===== src/rtl/rob_wb_collector.sv =====
// Purpose: capture ALU results into 16 ROB-tag-indexed slots, hold each for its commit delay, then retire them to the ROB.
// Latency: i_valid in cycle 0 -> o_wb_valid in cycle 2+i_cmtdelay when uncontended; one write and one completion per cycle.
// Backpressure: none; the ROB accepts every o_wb_valid, and contended eligible slots wait with cnt held at 0.
module rob_wb_collector (
    input  logic        clk,
    input  logic        resetn,
    input  logic        i_valid,
    input  logic [3:0]  i_dst_rob,
    input  logic [7:0]  i_fid,
    input  logic [31:0] i_result,
    input  logic [3:0]  i_cmtdelay,
    input  logic        i_flush,
    output logic        o_wb_valid,
    output logic [3:0]  o_wb_rob,
    output logic [7:0]  o_wb_fid,
    output logic [31:0] o_wb_value,
    output logic [15:0] o_busy,
    output logic        o_overwrite_err
);

    // Slot array, indexed by destination ROB tag.
    logic [15:0] vld;
    logic [3:0]  cnt     [16];
    logic [7:0]  fid_q   [16];
    logic [31:0] val_q   [16];

    logic [3:0]  rr_ptr;
    logic [15:0] elig;
    logic        grant_vld;
    logic [3:0]  grant_idx;
    logic        grant_fire;
    logic        wr;

    // A slot may retire once its countdown has drained; uses registered state only.
    always_comb begin
        for (int i = 0; i < 16; i++) begin
            elig[i] = vld[i] && (cnt[i] == 4'd0);
        end
    end

    // Round-robin pick: first eligible slot at or above rr_ptr, wrapping 15 -> 0.
    always_comb begin
        logic [3:0] idx;
        idx       = '0;
        grant_vld = 1'b0;
        grant_idx = '0;
        for (int k = 0; k < 16; k++) begin
            idx = rr_ptr + 4'(k);
            if (!grant_vld && elig[idx]) begin
                grant_vld = 1'b1;
                grant_idx = idx;
            end
        end
    end

    // Flush kills both the incoming write and any retirement this cycle.
    assign grant_fire = grant_vld && !i_flush;
    assign wr         = i_valid && !i_flush;

    // Slot update: a write wins over a same-cycle grant so the new result is installed
    // while the old one is emitted; otherwise grant/flush clear and the counter drains.
    always_ff @(posedge clk or negedge resetn) begin
        if (!resetn) begin
            vld <= '0;
            for (int i = 0; i < 16; i++) begin
                cnt[i]   <= '0;
                fid_q[i] <= '0;
                val_q[i] <= '0;
            end
        end else begin
            for (int i = 0; i < 16; i++) begin
                if (wr && (i_dst_rob == 4'(i))) begin
                    vld[i]   <= 1'b1;
                    cnt[i]   <= i_cmtdelay;
                    fid_q[i] <= i_fid;
                    val_q[i] <= i_result;
                end else begin
                    if (i_flush || (grant_fire && (grant_idx == 4'(i)))) begin
                        vld[i] <= 1'b0;
                    end
                    if (vld[i] && (cnt[i] != 4'd0)) begin
                        cnt[i] <= cnt[i] - 4'd1;
                    end
                end
            end
        end
    end

    // Completion register and round-robin pointer advance on each retirement.
    always_ff @(posedge clk or negedge resetn) begin
        if (!resetn) begin
            o_wb_valid <= 1'b0;
            o_wb_rob   <= '0;
            o_wb_fid   <= '0;
            o_wb_value <= '0;
            rr_ptr     <= '0;
        end else if (grant_fire) begin
            o_wb_valid <= 1'b1;
            o_wb_rob   <= grant_idx;
            o_wb_fid   <= fid_q[grant_idx];
            o_wb_value <= val_q[grant_idx];
            rr_ptr     <= grant_idx + 4'd1;
        end else begin
            o_wb_valid <= 1'b0;
        end
    end

    // Sticky error: a write landed on a live slot that was not retiring this cycle.
    always_ff @(posedge clk or negedge resetn) begin
        if (!resetn) begin
            o_overwrite_err <= 1'b0;
        end else if (wr && vld[i_dst_rob] && !(grant_fire && (grant_idx == i_dst_rob))) begin
            o_overwrite_err <= 1'b1;
        end
    end

    assign o_busy = vld;

endmodule


===== config.mk =====
export PLATFORM = asap7
export DESIGN_NAME = rob_wb_collector
export DESIGN_NICKNAME = d
export VERILOG_FILES = /design/src/rtl/rob_wb_collector.sv
export SDC_FILE = /design/constraint.sdc
export NUM_CORES = 2
export LEC_CHECK = 0
export BUFFER_PORTS_ARGS = -buffer_cell BUFx3_ASAP7_75t_R
export CAP_MARGIN = 20
export CELL_PAD_IN_SITES_DETAIL_PLACEMENT = 1
export CELL_PAD_IN_SITES_GLOBAL_PLACEMENT = 2
export CORE_ASPECT_RATIO = 1.2
export CORE_MARGIN = 0.75
export CORE_UTILIZATION = 42
export CORNER = BC
export DETAILED_ROUTE_END_ITERATION = 6
export GPL_TIMING_DRIVEN = 1
export PLACE_DENSITY = 0.82
export SETUP_SLACK_MARGIN = 40.0
export SLEW_MARGIN = 20
export SYNTH_ARGS = -nofsm -noshare
export SYNTH_HDL_FRONTEND = slang
export SYNTH_SLANG_ARGS = --single-unit

===== constraint.sdc =====
# times in ps, capacitances in fF
create_clock -name clk -period 602 [get_ports clk]
set_clock_uncertainty 20 [all_clocks]
set_input_delay 30.1 -clock clk [delete_from_list [all_inputs] [get_ports clk]]
set_output_delay 30.1 -clock clk [all_outputs]
set_load 1 [all_outputs]

==> impl_metrics.csv <==
group,metric,value,unit
run_status,outcome,"complete, no violations",
clock_network,cts_tree,"built",
critical_path,slowest_delay,49,ps
clock_network,clock_latency,81,ps
synthesis,syn_inst,4087,
routing,vias,44410,
placed_design,gp_congestion,0.5781,
grt,grt_max_degree,127,
sta,worstMarginPinSlew,218.6,ps
floorplanning,dieArea,1577,um^2
synthesis,ys_types,46,
sta,hold_viol,0,
layout,seq_area,291.9,um^2
sta,rsz0062_at_grt,"true",
critical_path,end_kind,"flip-flop",
routing,drc_errors,0,
flow_run,maxCapViolCount,0,
grt,grt_pass1_vias,40150,
synthesis,yosysSeqAreaShare,47.63,%
sta,slew_violations,0,
critical_path,crit_path_cell_trace,"BUFx6f -> XNOR2x2 -> NAND2x2 -> OR3x1 -> AND4x1 -> OA21x2 -> OR3x1 -> OR4x1 -> OR3x2 -> OA22x2 -> AND2x4 -> BUFx6f -> AO21x1 -> OA221x2 -> OR3x1 -> AOI22x1",
synthesis,yosys.area_share.adder,0,%
routing,dr.pass1.iters,5,
floorplanning,start_util,42.32,%
synthesis,ys_ff_latch,770,
layout,synthToLayoutAreaGrowth,12.52,%
layout,n_fill_cell,9056,
sta,relSlewSlack,31.69,%
synthesis,synth_area_per_cell,0.1500,um^2
synthesis,synthArstFlopShare,100.0,%
placed_design,detailed_place_hpwl,10070,um
synthesis,synth_comb_area_leader,"compound AO/OA/AOI/OAI gates",
critical_path,critical_path.top_delay_family,"simple AND/OR/NAND/NOR gates",
critical_path,crit_arrival,593,ps
grt,track_usage,12.22,%
critical_path,path_buf_inv,2,
floorplanning,die_y,43.35,um
sta,timing.fmax,1.801,GHz
layout,diodes,0,
synthesis,synth_area,612.9,um^2
critical_path,r2r-end,"o_wb_value[24]",
critical_path,cp_max_fo,49,
critical_path,reg2reg_slack,47,ps
clock_network,cts_buffers,41,
sta,setup_viol,0,
critical_path,cp.required,640,ps
synthesis,synth_compound_area_share,27.28,%
layout,drive_above_1_share,22.08,%
floorplanning,rows,154,
clock_network,htree_levels,2,
clock_network,clk_path_buf_depth,3,
clock_network,cts_sinks,770,
routing,wl_per_cell,3.042,um
critical_path,reg2reg_depth,16,
floorplanning,io_pins,114,
routing,routed_wl,16510,um
layout,multiInputGateArea,288.5,um^2
grt,grt-ovfl-total,0,
synthesis,synth_xor_area_share,0.9968,%
synthesis,yosys_warnings,1,
synthesis,synth_ff_type,"DFFASRHQNx1",
synthesis,synthSimpleGateAreaFrac,18.70,%
critical_path,cp_slowest_cell,"DFFASRHQNx1",
routing,vias_per_cell,8.185,
layout,fin_nets,5065,
floorplanning,dieWidth,36.37,um
clock_network,clkSlewWorstSetupHoldPaths,15,ps
sta,fin_crit_sh,92.23,%
min_path,hp-class,"in2async",
critical_path,path_common_cell,"OR3x1",
routing,drtAntennaViolNets,0,
routing,drt_iter0_drc,1181,
floorplanning,core-area,1448,um^2
clock_network,root_buffer,"BUFx8",
sta,fin_tns_setup,0,ps
sta,min_period,555.2,ps
critical_path,worstSetupPathType,"reg2reg",
critical_path,setup.worst_path.start_class,"flip-flop",
critical_path,rr_startpoint,"rr_ptr[1]",
grt,grt_first_pass_wirelength,24280,um
placed_design,portBuffers,113,
==> area by class of cell <==
| type | instances | area share, % |
|---|---|---|
| clock buffers | 61 | 2.300 |
| clock inverters | 9 | 0.1290 |
| inverters | 90 | 0.5962 |
| multi-input cells | 2854 | 41.84 |
| flip-flops and latches | 770 | 42.33 |
| well taps | 386 | 1.632 |
| tie cells | 770 | 4.884 |
| repair buffers | 486 | 6.292 |
==> timing repair <==
action                     in CTS  in global routing
setup buffers                   2                  2
hold endpoints to repair      996                 48
pin swaps                       1                 14
resized for setup               0                 19
setup endpoints to repair       4                 38
hold buffers                  252                  1
cloned                          0                  2
==> layer usage <==
metal / routed length (um) / share of wire (%) / GRT usage [%] / up-vias
M1: - / - / - / 15290
M4: 1468 / 8.9 / 1.750 / 144
M5: 209 / 1.3 / 1.237 / 0
M7: 0 / 0 / 0 / -
M2: 6420 / 39 / 30.40 / 26410
M3: 8409 / 51 / 26.12 / 2574
M6: 0 / 0 / 0 / 0
==> synthesized netlist by cell type (2+ instances only) <==
cell type	count	area, um^2
XNOR2x2	21	3.368
AO22x1	3	0.3937
NAND3x1	2	0.3208
AO211x2	3	0.6998
DFFASRHQNx1	770	291.9
OAI21x1	70	8.165
INVx1	81	3.543
OAI22x1	36	5.249
AOI21x1	80	9.331
OA211x2	42	4.899
XOR2x2	16	2.566
BUFx12f	2	0.5249
BUFx2	318	23.18
OA33x2	14	2.041
AO33x2	6	0.8748
INVx2	9	0.5249
AO32x1	16	1.866
OR3x1	91	7.961
OA22x2	45	6.561
OR2x2	12	1.050
AO31x2	3	0.6998
AO221x1	23	3.353
BUFx3	36	3.149
OA21x2	34	3.470
OA221x2	78	18.20
NOR3x1	8	1.283
BUFx6f	8	1.166
AOI22x1	29	4.228
AO21x1	976	85.38
BUFx4f	8	0.9331
OR5x1	4	0.4666
AND2x2	254	22.22
NAND2x1	63	5.511
OR4x1	22	2.245
NOR2x1	682	59.66
AND4x1	24	2.449
AOI211x1	65	11.37
AND3x1	125	10.94
==> flip-flops by register name, indices dropped and copies added (netlist names) <==
| register | count |
|---|---|
| o_wb_valid | 1 |
| o_busy | 16 |
| cnt | 64 |
| o_overwrite_err | 1 |
| fid_q | 128 |
| rr_ptr | 4 |
| o_wb_fid | 8 |
| val_q | 512 |
| o_wb_rob | 4 |
| o_wb_value | 32 |
==> per-stage QoR <==
stage | cell area [um^2] | setup slack [ps] | cells | utilization (%) | hold slack (ps)
CTS | 687.0 | 41.41 | 5416 | 47.44 | 0.1037
detailed placement | 651.7 | 44.89 | 5092 | 45.00 | 18.15
floorplan | 646.5 | 130.9 | 4856 | - | -6.804
finish | 689.6 | 46.79 | 5426 | 47.62 | 0.04474
global placement | 651.7 | 50.25 | 5092 | 45.00 | 18.25
global route | 689.6 | 39.19 | 5426 | 47.62 | 0.2946
==> cell usage in the layout, fill, tap and decap left out, types with 23 or more instances in the layout <==
master       Yosys  layout
AOI22x1         29      29
DFFASRHQNx1    770     770
AO21x1         976     975
BUFx2          318     257
AO221x1         23      23
OA22x2          45      45
BUFx3           36     172
BUFx6f           8      51
OAI22x1         36      36
AOI211x1        65      65
OA211x2         42      42
OR3x1           91      90
BUFx16f          0      41
INVx1           81      79
NOR2x1         682     682
AND4x1          24      24
OA221x2         78      78
NAND2x1         63      57
AND3x1         125     121
OA21x2          34      34
AND2x2         254     254
AOI21x1         80      80
TIEHIx1          1     770
OAI21x1         70      70
==> worst reg2reg max path, stage delays in order (launching register included) <==
cell	delay (ps)
DFFASRHQNx1	49
BUFx6f	20
XNOR2x2	35
NAND2x2	21
OR3x1	25
AND4x1	24
OA21x2	32
OR3x1	29
OR4x1	37
OR3x2	33
OA22x2	27
AND2x4	38
BUFx6f	55
AO21x1	33
OA221x2	27
OR3x1	22
AOI22x1	11
==> cell families after synthesis <==
kind of cell / Yosys count
AOI/OAI and AO/OA: 1525
and+or+nand+nor: 1291
DFF: 770
buffers and inverters: 462
xor gates and xnor gates: 38
other: 1
==> worst max path at each step <==
| stage | endpoint | depth (start not counted) | startpoint |
|---|---|---|---|
| 2_1_floorplan | o_wb_value[11] | 18 | rr_ptr[1] |
| 3_3_place_gp | o_wb_fid[4] | 16 | rr_ptr[2] |
| 3_5_place_dp | o_wb_value[11] | 16 | rr_ptr[2] |
| 4_1_cts | o_wb_value[24] | 16 | rr_ptr[1] |
| 5_1_grt | o_busy[13] | 15 | cnt[8] |
| 6_report | o_wb_value[24] | 16 | rr_ptr[1] |
Power is not shown: default switching activity piles up to over one toggle a cycle in this logic, so the estimate is an artifact.
